## src/rtl/mul_div_unit.sv

```systemverilog
`default_nettype none
// ============================================================================
// Module   : mul_div_unit
// Purpose  : Iterative HI/LO multiply/divide unit (MULT/MULTU/DIV/DIVU, MTHI/MTLO).
//            Optional macro MDU_FAST_MULT_EN: single-cycle multiplies.
// Revision : 1.0
// ============================================================================
module mul_div_unit (
   input  logic        Clock,
   input  logic        nReset,
   input  logic        Start,
   input  logic [1:0]  Op,
   input  logic [31:0] A,
   input  logic [31:0] B,
   input  logic        MTHI,
   input  logic        MTLO,
   input  logic [31:0] WData,
   input  logic        ReadHiLo,
   output logic [31:0] Hi,
   output logic [31:0] Lo,
   output logic        Busy,
   output logic        Stall
);

   typedef enum logic [1:0] {
      IDLE = 2'd0,
      RUN  = 2'd1,
      FIX  = 2'd2
   } state_t;

   localparam logic [4:0] c_lastStep = 5'd31;

   state_t      r_state;
   logic [4:0]  r_count;
   logic [31:0] r_accHi;
   logic [31:0] r_accLo;
   logic [31:0] r_operand;
   logic        r_isDiv;
   logic        r_negQ;
   logic        r_negR;
   logic        r_divZero;
   logic [31:0] r_hi;
   logic [31:0] r_lo;

   logic        w_signedOp;
   logic [31:0] w_absA;
   logic [31:0] w_absB;
   logic [32:0] w_sum;
   logic [32:0] w_shiftR;
   logic [32:0] w_diff;
   logic [63:0] w_prod;
   logic [63:0] w_prodFix;
   logic [31:0] w_quot;
   logic [31:0] w_rem;

   assign w_signedOp = ~Op[0];
   assign w_absA     = (w_signedOp && A[31]) ? -A : A;
   assign w_absB     = (w_signedOp && B[31]) ? -B : B;

   // Multiply step adds the multiplicand into the upper half; divide step
   // trial-subtracts the divisor from the partial remainder shifted left.
   assign w_sum      = {1'b0, r_accHi} + {1'b0, r_operand};
   assign w_shiftR   = {r_accHi, r_accLo[31]};
   assign w_diff     = w_shiftR - {1'b0, r_operand};

   assign w_prod     = {r_accHi, r_accLo};
   assign w_prodFix  = r_negQ ? -w_prod : w_prod;
   assign w_quot     = r_divZero ? 32'hFFFF_FFFF : (r_negQ ? -r_accLo : r_accLo);
   assign w_rem      = r_negR ? -r_accHi : r_accHi;

`ifdef MDU_FAST_MULT_EN
   logic [63:0] w_fastProd;
   assign w_fastProd = Op[0] ? ({32'b0, A} * {32'b0, B})
                             : ($signed({{32{A[31]}}, A}) * $signed({{32{B[31]}}, B}));
`endif

   always_ff @(posedge Clock or negedge nReset) begin
      if (!nReset) begin
         r_state   <= IDLE;
         r_count   <= 5'd0;
         r_accHi   <= 32'd0;
         r_accLo   <= 32'd0;
         r_operand <= 32'd0;
         r_isDiv   <= 1'b0;
         r_negQ    <= 1'b0;
         r_negR    <= 1'b0;
         r_divZero <= 1'b0;
         r_hi      <= 32'd0;
         r_lo      <= 32'd0;
      end else begin
         case (r_state)
            IDLE: begin
               if (Start) begin
`ifdef MDU_FAST_MULT_EN
                  if (!Op[1]) begin
                     {r_hi, r_lo} <= w_fastProd;
                  end else
`endif
                  begin
                     r_count   <= 5'd0;
                     r_isDiv   <= Op[1];
                     r_negQ    <= w_signedOp & (A[31] ^ B[31]);
                     r_negR    <= w_signedOp & A[31];
                     r_divZero <= Op[1] & (B == 32'd0);
                     r_accHi   <= 32'd0;
                     // Dividend or multiplier sits in the low half and is shifted out.
                     r_accLo   <= Op[1] ? w_absA : w_absB;
                     r_operand <= Op[1] ? w_absB : w_absA;
                     r_state   <= RUN;
                  end
               end else begin
                  if (MTHI) r_hi <= WData;
                  if (MTLO) r_lo <= WData;
               end
            end
            RUN: begin
               if (r_isDiv) begin
                  if (!w_diff[32]) begin
                     r_accHi <= w_diff[31:0];
                     r_accLo <= {r_accLo[30:0], 1'b1};
                  end else begin
                     r_accHi <= w_shiftR[31:0];
                     r_accLo <= {r_accLo[30:0], 1'b0};
                  end
               end else if (r_accLo[0]) begin
                  {r_accHi, r_accLo} <= {w_sum, r_accLo[31:1]};
               end else begin
                  {r_accHi, r_accLo} <= {1'b0, r_accHi, r_accLo[31:1]};
               end
               r_count <= r_count + 5'd1;
               if (r_count == c_lastStep) r_state <= FIX;
            end
            FIX: begin
               if (r_isDiv) begin
                  r_hi <= w_rem;
                  r_lo <= w_quot;
               end else begin
                  {r_hi, r_lo} <= w_prodFix;
               end
               r_state <= IDLE;
            end
            default: r_state <= IDLE;
         endcase
      end
   end

   assign Hi    = r_hi;
   assign Lo    = r_lo;
   assign Busy  = (r_state != IDLE);
   assign Stall = Busy & (Start | ReadHiLo | MTHI | MTLO);

endmodule
`default_nettype wire

```

## config.mk

```make
export PLATFORM = ihp-sg13g2
export DESIGN_NAME = mul_div_unit
export DESIGN_NICKNAME = d
export VERILOG_FILES = /design/src/rtl/mul_div_unit.sv
export SDC_FILE = /design/constraint.sdc
export NUM_CORES = 1
export LEC_CHECK = 0
export ABC_AREA = 0
export BUFFER_PORTS_ARGS = -buffer_cell sg13g2_buf_2
export CAP_MARGIN = 40
export CELL_PAD_IN_SITES_DETAIL_PLACEMENT = 1
export CELL_PAD_IN_SITES_GLOBAL_PLACEMENT = 1
export CORE_MARGIN = 17
export CORE_UTILIZATION = 25
export CTS_BUF_LIST = sg13g2_buf_8
export DETAILED_ROUTE_END_ITERATION = 6
export GPL_TIMING_DRIVEN = 0
export PLACE_DENSITY_LB_ADDON = 0.1
export SYNTH_ARGS = -nofsm -noshare
export SYNTH_HDL_FRONTEND = slang
export SYNTH_SLANG_ARGS = --single-unit
export TNS_END_PERCENT = 1
```

## constraint.sdc

```tcl
create_clock -name Clock -period 5.1 [get_ports Clock]
set_input_delay 0.255 -clock Clock [delete_from_list [all_inputs] [get_ports Clock]]
set_output_delay 0.255 -clock Clock [all_outputs]
set_load 0.01 [all_outputs]
```

; Word-level counts from Yosys, hierarchy flattened
; Cells that the tools add are included.
[totals]
ff_bits = 171
in_bits = 104
output_inout_bits = 66
wordCells = 79
[op_classes]
add_sub_neg = 8
n_eq_ne = 8
muxes = 31
n_bitwise = 9
n_reduce_logical = 12
[op_table]
columns = op, count
row1 = $mux W32, 20
row2 = $pmux W32 S2, 4
row3 = $neg A32 Y32, 4
row4 = $mux W64, 1
row5 = $neg A64 Y64, 1
row6 = $add A32 B32 Y33, 1
row7 = $sub A33 B32 Y33, 1
row8 = $logic_not A32 Y1, 1
row9 = $ne A2 B2 Y1 const B, 5
row10 = $pmux W5 S2, 1
row11 = $reduce_and A2 Y1, 3
row12 = $reduce_and A3 Y1, 2
row13 = $reduce_bool A2 Y1, 3
row14 = $add A5 B1 Y5 const B, 1
row15 = $eq A5 B5 Y1 const B, 1
row16 = $mux W5, 1
row17 = $and A1 B1 Y1, 4
row18 = $mux W2, 2
row19 = $pmux W2 S2, 1
row20 = $or A1 B1 Y1, 3
row21 = $eq A2 B1 Y1 const B, 1
row22 = $eq A2 B2 Y1 const B, 1
row23 = $logic_and A1 B1 Y1, 2
row24 = $logic_not A2 Y1, 1
row25 = 3 further kinds, 3

; Depth between registers and ports, before layout
; Gate-level depths: netlist (run 1).
[depth]
ltp_word = 6
ltp_mapped = 20
ltp_nobuf = 13

; Worst setup path after synthesis (run 1)
; No wires, ideal clock.
[synth_path]
path_type = input to register
startpoint = input port B[0]
endpoint = register r_accLo[31]
setup_time_ns = 0.127
arrival_time_ns = 2.431
slack_ns = 2.542
stages = 20
n_path_buf = 7
path_cell_list = buf_4 > or4_1 > buf_2 > nor4_2 > and4_1 > buf_4 > and4_1 > buf_4 > nand2_1 > or3_1 > buf_2 > or3_1 > buf_4 > or4_1 > buf_2 > nor3_2 > nor2b_1 > o21ai_1 > mux2_1 > o21ai_1
[synth_between]
elab_chain_len = 5
[synth_lines]
columns = element, line_no
row1 = start: declaration, 14  ; input logic [31:0] B,
row2 = $neg A32 Y32, 58  ; assign w_absB = (w_signedOp && B[31]) ? -B : B;
row3 = $mux W32, 58
row4 = $mux W32, 107  ; r_accLo <= Op[1] ? w_absA : w_absB;
row5 = $mux W32, 93  ; if (Start) begin
row6 = $pmux W32 S2, 91  ; case (r_state)
row7 = end signal: assignment, 107
row8 = end signal: assignment, 120  ; r_accLo <= {r_accLo[30:0], 1'b1};
row9 = end signal: assignment, 123  ; r_accLo <= {r_accLo[30:0], 1'b0};
row10 = end: declaration, 36  ; logic [31:0] r_accLo;
; No other way between the ends. The select of a mux whose other input is x is not followed.
; A chain may end at the register's enable or synchronous reset.

; Final worst setup path (run 1)
[layout_path]
startpoint = register r_operand[13]
endpoint = register r_accHi[27]
[layout_between]
elab_chain_len = 4
word_cells_on_any_way = 6
classes_between = add/sub: 2 / mux: 4
[layout_lines]
columns = element, line_no
row1 = start: declaration, 37  ; logic [31:0] r_operand;
row2 = start signal: assignment, 108  ; r_operand <= Op[1] ? w_absB : w_absA;
row3 = $sub A33 B32 Y33 or $add A32 B32 Y33 (tied branches), "64, 62"
row4 = "$mux W32, on equally long branches", "118, 125"
row5 = $mux W32 (*), 117  ; if (r_isDiv) begin
row6 = $pmux W32 S2 (*), 91
row7 = end signal: assignment, 119  ; r_accHi <= w_diff[31:0];
row8 = end signal: assignment, 122  ; r_accHi <= w_shiftR[31:0];
row9 = end signal: assignment, 126  ; {r_accHi, r_accLo} <= {w_sum, r_accLo[31:1]};
row10 = end: declaration, 35  ; logic [31:0] r_accHi;
; Mark *: on every way between the ends. The rest lies on a longest branch, timed or not.

==> results of run 1 <==
==> metal layers <==
metal,global-route usage [%],wire length (microns),vias to the layer above
Metal4,0.100,1780,2
Metal5,0,13,-
Metal2,23.9,53600,8080
Metal1,-,-,8083
Metal3,18.4,52500,255
==> state kept, by name, indices dropped and copies added (netlist names) <==
signal,flops
r_operand,32
Lo,32
r_accHi,32
r_accLo,32
r_negR,1
r_state,2
r_isDiv,1
r_count,5
r_divZero,1
r_negQ,1
Hi,32
==> where the power goes <==
part           internal, mW  switching, mW
Sequential             2.72          0.172
Clock                 0.711          0.472
Combinational          2.18           3.64
==> cell families (layout without fill, tap and decap cells) <==
| logic type | after synthesis | in the layout |
|---|---|---|
| XOR/XNOR | 233 | 233 |
| multiplexers | 40 | 40 |
| flip-flops | 171 | 171 |
| buffers and inverters | 362 | 748 |
| AND/OR/NAND/NOR | 751 | 751 |
| AO/OA/AOI/OAI | 579 | 579 |
==> how the worst max path moves through the flow <==
stage | from | endpoint | slack (ps) | depth (start not counted)
finish | r_operand[13] | r_accHi[27] | 1740 | 20
detailed placement | r_operand[13] | r_accHi[27] | 1760 | 20
global route | r_operand[10] | r_accHi[21] | 1430 | 20
global placement | nReset | r_accLo[11] | 2090 | 1
floorplan | B[0] | r_accLo[31] | 2540 | 20
CTS | r_operand[13] | r_accHi[27] | 1720 | 20
==> final cells by class <==
type / instances / area share (%)
buffer: 276 / 7.64
clock buffer: 49 / 3.68
clock inverter: 11 / 0.190
inverter: 86 / 1.50
multi-input combinational: 1603 / 51.9
sequential: 171 / 26.6
timing repair buffer: 326 / 8.44
==> metrics by stage <==
stage / power (mW) / utilization (%) / area [sq um] / hold slack (ps) / setup WS, ps
floorplan: 6.59 / - / 27600 / 261 / 2540
global placement: 8.43 / 26.6 / 29000 / 273 / 2090
detailed placement: 8.72 / 27.7 / 30200 / 287 / 1760
CTS: 9.94 / 28.8 / 31400 / 79.3 / 1720
global route: 10.6 / 28.8 / 31400 / 49.6 / 1430
finish: 9.90 / 28.8 / 31400 / 126 / 1740
==> critical path, delay by kind of cell (launching register included) <==
family	cells	cell delay [ps]
AND/OR/NAND/NOR	7	1170
buffers and inverters	7	1160
AO/OA/AOI/OAI	5	610
flip-flops	1	160
XOR/XNOR	1	110
==> layout by cell type (no fill, tap or decap), types with 3 or more instances in the layout <==
cell      instances
buf_8            56
and3_1           29
inv_1            95
a21o_1           26
o21ai_1         266
nand2b_1         66
xor2_1           70
mux2_1           40
nor2b_1          38
or2_1            26
xnor2_1         163
a21oi_1         158
nor2_1          174
or3_1             8
dfrbpq_1        171
and2_1           26
buf_2           203
buf_4            28
nor4_2            5
nand4_1          18
a221oi_1         22
a22oi_1         104
or4_1            12
nand2_1         212
nor4_1           23
nor3_1           48
nor3_2            4
nand3b_1         10
and4_1            4
buf_1           364
a21oi_2           3
nand3_1          44
==> summary.md, run 1 <==
| Metric | Value |
|---|---|
| CTS Hold Bufs | 0 |
| Sequential area share after synthesis | 30.4% |
| Mux contribution to synthesized area | 2.63% |
| Final count of negative-setup-slack endpoints | 0 |
| Worst Setup Path Type | reg2reg |
| Status | finished with violations |
| Hold Crit Class | in2reg |
| CTS tree | built |
| H-tree Lvls | 5 |
| Area share of and/or/nand/nor cells after synthesis | 23.7% |
| Core area | 0.109 sq mm |
| GPL Wtd Cong | 0.511 |
| Min Tclk post-route | 3360 ps |
| P&R area growth vs syn | 14.0% |
| Routed Wire Length | 108,000 microns |
| Vias/cell | 6.51 |
| Synth area leader | dfrbpq_1 |
| Leak Pwr | 4770 nW |
| Synth cell types | 35 |
| Critical Path AT | 3560 ps |
| Post-synthesis compound-gate area fraction | 20.6% |
| RSZ-0062 raised after global routing | no |
| Most numerous cell in the Yosys netlist | o21ai_1 |
| Failing checks | max-fanout violations |
| Measured slew at the worst slew-check pin | 607 ps |
| Pwr dens | 315 mW/mm^2 |
| Final hold vios | 0 |
| Max cap viols | 0 |
| Most frequent cell on the critical path | buf_2 |
| WHS Endpoint | Hi[28] |
| TNS Setup | 0 ps |
| Hold_sp | WData[28] |
| Layout Cells excl Fill | 2,522 |
| DR vias | 16,400 |
| Crit-path max FO | 8 |
| Dominant synthesized flop cell | dfrbpq_1 |
| Mean Syn Cell Area | 12.9 sq um |
| Initial Util | 25.3% |
| Clock root cell | buf_8 |
| R2R setup slack | 1740 ps |
| Initial antenna violation count | 0 |
| IO Count | 170 |
| First-pass GRT wire length | 152,000 microns |
| Clk Latency, worst-skew pair | 350 ps |
| Full die area | 0.134 sq mm |
| Register area | 0.00838 sq mm |
| Skew final | 11.7 ps |
| Leading post-synthesis cells by instance count | 266 x o21ai_1, 212 x nand2_1, 196 x buf_1 |
| Wire length per cell | 42.8 microns |
| CTS Sinks | 171 |
| Number of gates resized after cts | 0 |
| Drt first pass iters | 5 |
| Relative slew margins | 75.8% |
| Max-slew violations | 0 |
| RR Endpoint | r_accHi[27] |
| Vias in the first global route | 17,700 |
| CTS Buf Count | 49 |
| Final ANT Viol Nets | 0 |
| Synth top area share | 30.4% |
| Largest family of logic cells by synthesized area | simple AND/OR/NAND/NOR gates |
| # fillers | 8,287 |
| Cells after synthesis | 2,136 |
| Slowest Stage Delay on Critical Path | 320 ps |
| Crit-path slowest cell | nor4_1 |
| GRT Resource Usage Total | 10.5% |
| Synthesized net count | 2,240 |
| ANT cells | 0 |
| Grt total ovfl | 0 |
| Startpoint types | flip-flop |
| Placement Rows | 87 |
| Clock slew at reported path FFs | 30 ps |
| WP data required | 5300 ps |
| Initial DRC Count | 947 |
| Critical Path End Type | flip-flop |
| Max-fanout violation count | 1 |
| Area of the multi-input gates | 0.0163 sq mm |
| Max Fclk | 297 MHz |
| Final period utilization | 65.9% |
| Post-synthesis xor/xnor area fraction | 12.3% |
| RR Startpoint | r_operand[13] |
| Worst IR Drop VDD | 7.19 mV |
| Netlist Area Pre-Place | 0.0276 sq mm |
| Yosys warning total | 1 |
| Input/output buffers | 158 |
| CTS Buffer Depth | 3 |
| Top post-synthesis cells by area | dfrbpq_1 30%, o21ai_1 8.8%, xnor2_1 8.6%, nand2_1 5.6%, a21oi_1 5.2% |
| Layout cell share with drive strength beyond 1 | 12.1% |
| Die H | 366 microns |
| Pin count of the biggest net entering global routing | 17 |
| Fin nets | 2,617 |
| Critical-path cell list | buf_2 > buf_1 > nor2b_1 > nor4_1 > nand4_1 > a21o_1 > buf_2 > nand3_1 > nand3_1 > a221oi_1 > buf_2 > a21o_1 > a221oi_1 > nor4_1 > buf_2 > buf_8 > buf_1 > nor2_1 > xnor2_1 > o21ai_1 |
| # placed instances | 2,462 |
| Hold Path Depth | 3 |
| Postcts setup bufs | 0 |
| Drt drc | 0 |
| Flops & latches, synth | 171 |
| Post-DP HPWL | 91,100 microns |
| Well-tap cell count | 0 |
| Die W | 366 microns |
| R2r worst-path depth | 20 |
Note: power is estimated with default switching activity, not from simulation.
==> run 2, diff against run 1 <==
==> constraint.sdc (replaced) <==
create_clock -name Clock -period 2.9 [get_ports Clock]
set_input_delay 0.145 -clock Clock [delete_from_list [all_inputs] [get_ports Clock]]
set_output_delay 0.145 -clock Clock [all_outputs]
set_load 0.01 [all_outputs]
==> run 2 against run 1 <==
Compared with the run above:
- the flow still finishes with violations (max-fanout violations)
- utilization up 0.82 points
- cell count is 2.2% higher
- register-to-register slack got worse by 1600 ps
- via count increased by 1.8%
- sequential power rose by 77%
- first-iteration DRC count increased by 8.1%
- wire length is 0.87% higher
- total power rose by 81%
- worst hold slack got worse by 68 ps
- clock skew up 2.8 ps
- critical path depth is 1 lower
- non-clock buffer count is 55 higher
==> summary.md, run 2 (synthesis gave the netlist of run 1 again) <==
| Metric | Value |
|---|---|
| Status | finished with violations |
| Failing checks | max-fanout violations |
| GPL Wtd Cong | 0.511 (unchanged) |
| Final count of negative-setup-slack endpoints | 0 (unchanged) |
| Max-slew violations | 0 (unchanged) |
| Max Fclk | 362 MHz (+22%) |
| Leak Pwr | 4720 nW (-0.89%) |
| Critical Path End Type | flip-flop |
| Routed Wire Length | 109,000 microns (+0.87%) |
| CTS Buf Count | 49 (unchanged) |
| CTS tree | built |
| Max-fanout violation count | 1 (unchanged) |
| Comb pwr share | 59.9% (+1.1 points) |
| Final period utilization | 95.2% (+29 points) |
| H-tree Lvls | 5 (unchanged) |
| CTS Buffer Depth | 3 (unchanged) |
| Drt drc | 0 (unchanged) |
| IO Count | 170 (unchanged) |
| Vias in the first global route | 17,700 (+0.40%) |
| Total power | 17.9 mW (+81%) |
| Pint | 10.3 mW (+83%) |
| Worst IR Drop VDD | 21.7 mV (+200%) |
| Worst Setup Path Type | reg2reg |
| Clock power share | 11.6% (-0.4 points) |
| RSZ-0062 raised after global routing | yes |
| Pwr dens | 555 mW/mm^2 (+76%) |
| Measured slew at the worst slew-check pin | 599 ps (-7.48 ps) |
| Initial DRC Count | 1,024 (+8.1%) |
| GRT Resource Usage Total | 10.5% (+0.036 points) |
| Part of the power in registers | 28.5% (-0.7 points) |
| Grt total ovfl | 0 (unchanged) |
| RR Startpoint | r_accLo[0] |
| Crit-path max FO | 5 (-3) |
| Clock root cell | buf_8 |
| Dpl ws | -441 ps (-2200 ps) |
| Core Util, Final | 29.6% (+0.82 points) |
| Vias/cell | 6.49 (-0.38%) |
| Final hold vios | 0 (unchanged) |
| Fin nets | 2,672 (+2.1%) |
| Skew final | 14.5 ps (+2.79 ps) |
| Switch share | 42.8% (-0.48 points) |
| CTS Sinks | 171 (unchanged) |
| Max cap viols | 0 (unchanged) |
| Layout cell share with drive strength beyond 1 | 13.9% (+1.8 points) |
| Drt first pass iters | 5 (unchanged) |
| Final ANT Viol Nets | 0 (unchanged) |
| Full die area | 0.134 sq mm (unchanged) |
| Relative slew margins | 76.1% (+0.30 points) |
| Clock slew at reported path FFs | 30 ps (about the same) |
| Post-DP HPWL | 91,100 microns (unchanged) |
| DR vias | 16,700 (+1.8%) |
| WP data required | 3110 ps (-2190 ps) |
| TNS Setup | 0 ps (unchanged) |
| # fillers | 8,255 (-0.39%) |
| Slowest Stage Delay on Critical Path | 220 ps (-100 ps) |
| Die H | 366 microns (unchanged) |
| Commonest non-fill, non-tap cell in the layout | buf_1 |
| Final worst slack | 138 ps (-1600 ps) |
| Initial Util | 25.3% (unchanged) |
| Critical-path cell list | buf_8 > buf_16 > or4_1 > buf_8 > nor4_2 > nand4_1 > nor4_2 > nand3b_1 > buf_4 > nand3b_1 > buf_4 > a21oi_2 > buf_8 > nand2_2 > nor4_2 > buf_2 > a21oi_2 > xnor2_1 > o21ai_1 |
| Crit-path slowest cell | or4_1 |
| WHS | 58.0 ps (-68.0 ps) |
| Initial antenna violation count | 0 (unchanged) |
| Placement Rows | 87 (unchanged) |
| Core area | 0.109 sq mm (unchanged) |
| P_sw | 7.67 mW (+79%) |
| Pin count of the biggest net entering global routing | 17 (unchanged) |
| First-pass GRT wire length | 153,000 microns (+0.37%) |
| Wire length per cell | 42.2 microns (-1.3%) |
| Min Tclk post-route | 2760 ps (-601 ps) |
| P&R area growth vs syn | 17.3% |
| Input/output buffers | 158 (unchanged) |
| Die W | 366 microns (unchanged) |
| Clk Latency, worst-skew pair | 350 ps (about the same) |
| Hold_sp | WData[13] |
| Commonest cells after routing, fill and taps aside | 379 x buf_1, 266 x o21ai_1, 217 x buf_2 |
| Well-tap cell count | 0 (unchanged) |
| Critical Path AT | 2970 ps (-590 ps) |
| Startpoint types | flip-flop |
| ANT cells | 0 (unchanged) |
| Worst Setup SP | r_accLo[0] |
| Hold Crit Class | in2reg |
==> run 2: changes by cell type in the layout (fill, tap and decap cells not counted), sizes merged <==
| cell | delta |
|---|---|
| buf | +45 |
| dlygate4sd3 | +10 |
==> run 2: final timing paths <==
check                                endpoint  slack [ps]  depth (start not counted)
worst min register to register  r_operand[30]         290                          2
min in group asynchronous       r_operand[24]         420                          3
worst min-delay path                   Lo[13]          60                          3
max in group asynchronous          r_count[1]        1810                          5
worst max register to register         Hi[21]         140                         19
worst max-delay path                   Hi[21]         140                         19
==> run 2: repair_timing <==
| action | 4_1_cts | 5_1_grt |
|---|---|---|
| setup buffers | 19 | 30 |
| gates resized for setup | 24 | 54 |
| hold buffers | 4 | 6 |
| hold endpoints to repair | 4 | 6 |
| setup endpoints to repair | 38 | 36 |
| pin swaps | 11 | 28 |
==> run 2: power groups by stage <==
stage          combinational (mW)  clock, mW  sequential, mW
2_1_floorplan                6.50          0            5.09
3_3_place_gp                 9.68          0            5.14
3_5_place_dp                 10.2          0            5.13
4_1_cts                      10.4       2.12            5.10
5_1_grt                      11.8       2.23            5.20
6_report                     10.7       2.09            5.12
==> run 2: final cells by class <==
type                            count  area (sq um)  share of cell area (%)
Multi-Input combinational cell   1603         16400                    50.9
Sequential cell                   171          8380                    25.9
Timing Repair Buffer              385          3370                    10.4
Buffer                            272          2450                    7.56
Clock buffer                       49          1160                    3.57
Inverter                           86           475                    1.47
Clock inverter                     11          59.9                   0.185
==> run 2: metrics by stage <==
| stage | cells | cell area (sq um) |
|---|---|---|
| CTS | 2545 | 31800 |
| global placement | 2294 | 29000 |
| finish | 2577 | 32300 |
| floorplan | 2136 | 27600 |
| global route | 2577 | 32300 |
| detailed placement | 2462 | 30200 |
==> run 2: routing by layer <==
metal | up-vias | routed length, microns | GRT usage [%]
Metal1 | 8208 | - | -
Metal2 | 8184 | 53600 | 24.0
Metal3 | 317 | 52700 | 18.4
Metal4 | 6 | 2520 | 0.100
Metal5 | - | 59 | 0
==> run 2: worst max-delay path: cells and delay by family (launching register included) <==
family / cells / cell delay, ps
AOI/OAI and AO/OA: 3 / 250
xor gates and xnor gates: 1 / 190
buffers and inverters: 7 / 690
DFF: 1 / 180
and+or+nand+nor: 8 / 1320
==> run 3, diff against run 2 <==
--- a/config.mk
+++ b/config.mk
@@ -10,6 +10,7 @@
 export CAP_MARGIN = 40
 export CELL_PAD_IN_SITES_DETAIL_PLACEMENT = 1
 export CELL_PAD_IN_SITES_GLOBAL_PLACEMENT = 1
+export CORE_ASPECT_RATIO = 0.5
 export CORE_MARGIN = 17
 export CORE_UTILIZATION = 25
 export CTS_BUF_LIST = sg13g2_buf_8
==> run 3 against run 2 <==
Compared with the run above:
- the run still ends with max-fanout violations unresolved
- clock-buffer cell count is the same
- register-to-register slack lost 110 ps
- die area is 1.0% higher
- flip-flop and latch count did not move
- global-route usage fell by 0.31 points
- setup slack got worse by 110 ps
- critical endpoint unchanged
- largest cell class unchanged
- wire length is 0.21% lower
- cell count decreased by 0.93%
==> summary.md, run 3 (synthesis gave the netlist of run 1 again) <==
| Metric | Value |
|---|---|
| Max Fclk | 348 MHz (-3.9%) |
| First-pass GRT wire length | 151,000 microns (-1.0%) |
| Post-DP HPWL | 90,600 microns (-0.53%) |
| Clk Latency, worst-skew pair | 330 ps (-20 ps) |
| Vias/cell | 6.36 (-2.0%) |
| Well-tap cell count | 0 (unchanged) |
| Initial antenna violation count | 0 (unchanged) |
| TNS Setup | 0 ps (unchanged) |
| WHS | 45.2 ps (-12.7 ps) |
| Final worst slack | 26.0 ps (-112 ps) |
| Critical Path End Type | flip-flop |
| Vias in the first global route | 17,600 (-0.53%) |
| Total power | 17.8 mW (-0.70%) |
| Input/output buffers | 158 (unchanged) |
| Pin count of the biggest net entering global routing | 17 (unchanged) |
| Worst Setup Path Type | reg2reg |
| Commonest cells after routing, fill and taps aside | 370 x buf_1, 266 x o21ai_1, 213 x buf_2 |
| Critical Path AT | 3060 ps (+90 ps) |
| Drt drc | 0 (unchanged) |
| Placement Rows | 61 (-30%) |
| Final hold vios | 0 (unchanged) |
| Measured slew at the worst slew-check pin | 552 ps (-47.3 ps) |
| Relative slew margins | 78.0% (+1.9 points) |
| Layout Cells excl Fill | 2,553 (-0.93%) |
| GPL Wtd Cong | 0.490 (-4.1%) |
| Max cap viols | 0 (unchanged) |
| Max-fanout violation count | 1 (unchanged) |
| Routed Wire Length | 109,000 microns (-0.21%) |
| IO Count | 170 (unchanged) |
| CTS tree | built |
| # placed instances | 2,465 (+0.12%) |
| Leak Pwr | 4680 nW (-0.89%) |
| Full die area | 0.135 sq mm (+1.0%) |
| Status | finished with violations |
| CTS Buf Count | 49 (unchanged) |
| Final count of negative-setup-slack endpoints | 0 (unchanged) |
| CTS Sinks | 171 (unchanged) |
| Core area | 0.108 sq mm (-0.86%) |
| H-tree Lvls | 5 (unchanged) |
| Grt total ovfl | 0 (unchanged) |
| Die W | 504 microns (+38%) |
| Failing checks | max-fanout violations |
| RSZ-0062 raised after global routing | yes |
| Crit-path max FO | 4 (-1) |
| Final ANT Viol Nets | 0 (unchanged) |
| Final period utilization | 99.1% (+3.9 points) |
| Max-slew violations | 0 (unchanged) |
| Commonest non-fill, non-tap cell in the layout | buf_1 |
| Min Tclk post-route | 2870 ps (+112 ps) |
| Layout cell share with drive strength beyond 1 | 13.5% (-0.42 points) |
| Fin nets | 2,648 (-0.90%) |
| Dpl ws | -656 ps (-215 ps) |
| Drt first pass iters | 5 (unchanged) |
| Hold Crit Class | in2reg |
| Wire length per cell | 42.5 microns (+0.73%) |
| Pwr dens | 556 mW/mm^2 (+0.25%) |
| Skew final | 18.5 ps (+4.00 ps) |
| Die H | 269 microns (-27%) |
| CTS Buffer Depth | 3 (unchanged) |
| ANT cells | 0 (unchanged) |
| Startpoint types | flip-flop |
| Initial Util | 25.5% (+0.22 points) |
| Clock root cell | buf_8 |
| WP data required | 3080 ps (-30 ps) |
| Clock slew at reported path FFs | 30 ps (about the same) |
| GRT Resource Usage Total | 10.2% (-0.31 points) |
| Initial DRC Count | 797 (-22%) |
| DR vias | 16,200 (-2.9%) |
| P&R area growth vs syn | 16.2% |
| Worst IR Drop VDD | 10.6 mV (-51%) |
[run 3: routing by layer]
layer | vias up | routed length (microns) | GRT usage [%]
Metal3 | 201 | 54800 | 18.9
Metal5 | - | 43 | 0
Metal1 | 8165 | - | -
Metal4 | 2 | 1470 | 0.0245
Metal2 | 7859 | 52300 | 22.1
[run 3: final timing paths]
check	depth (start not counted)	startpoint	end	slack, ps
max	20	r_accLo[0]	Hi[21]	30
max in group asynchronous	6	nReset	Lo[24]	1750
min	3	WData[28]	Hi[28]	50
min in group asynchronous	3	nReset	Hi[8]	430
min reg2reg	1	r_count[4]	r_count[4]	300
max reg2reg	20	r_accLo[0]	Hi[21]	30
[run 3: area by class of cell]
class                   count  area (sq um)
fillers                  8187         76100
repair buffers            357          3080
clock buffers              49          1160
clock inverters            11          59.9
inverters                  86           472
flip-flops and latches    171          8380
multi-input cells        1603         16400
plain buffers             276          2470
[run 3: what timing repair did]
item	in CTS	in global routing
hold buffers	0	0
setup buffers	17	11
pin swaps	12	17
resized for setup	36	26
setup endpoints to repair	61	47
[run 3: power breakdown]
group | internal (mW) | total (mW) | switching [mW]
Clock | 1.25 | 2.12 | 0.863
Sequential | 4.79 | 5.14 | 0.345
Combinational | 4.17 | 10.6 | 6.39
Total | 10.2 | 17.8 | 7.60
[run 3: worst max-delay path: stages (launching register included)]
cell,delay (ps)
dfrbpq_2,180
buf_8,80
buf_16,70
or4_1,230
buf_8,100
nor4_2,140
nand4_1,140
buf_2,110
nor4_2,160
nand3b_1,130
buf_4,110
nand3b_1,230
buf_4,150
a21oi_2,120
buf_8,110
nand2_2,80
nor4_2,140
buf_2,130
a21oi_2,70
xnor2_1,140
o21ai_1,110
[run 3: stage by stage]
step	area (sq um)	utilization, %
6_report	32000	29.6
4_1_cts	31800	29.4
3_5_place_dp	30200	28.0
2_1_floorplan	27600	-
5_1_grt	32000	29.6
3_3_place_gp	29000	26.8
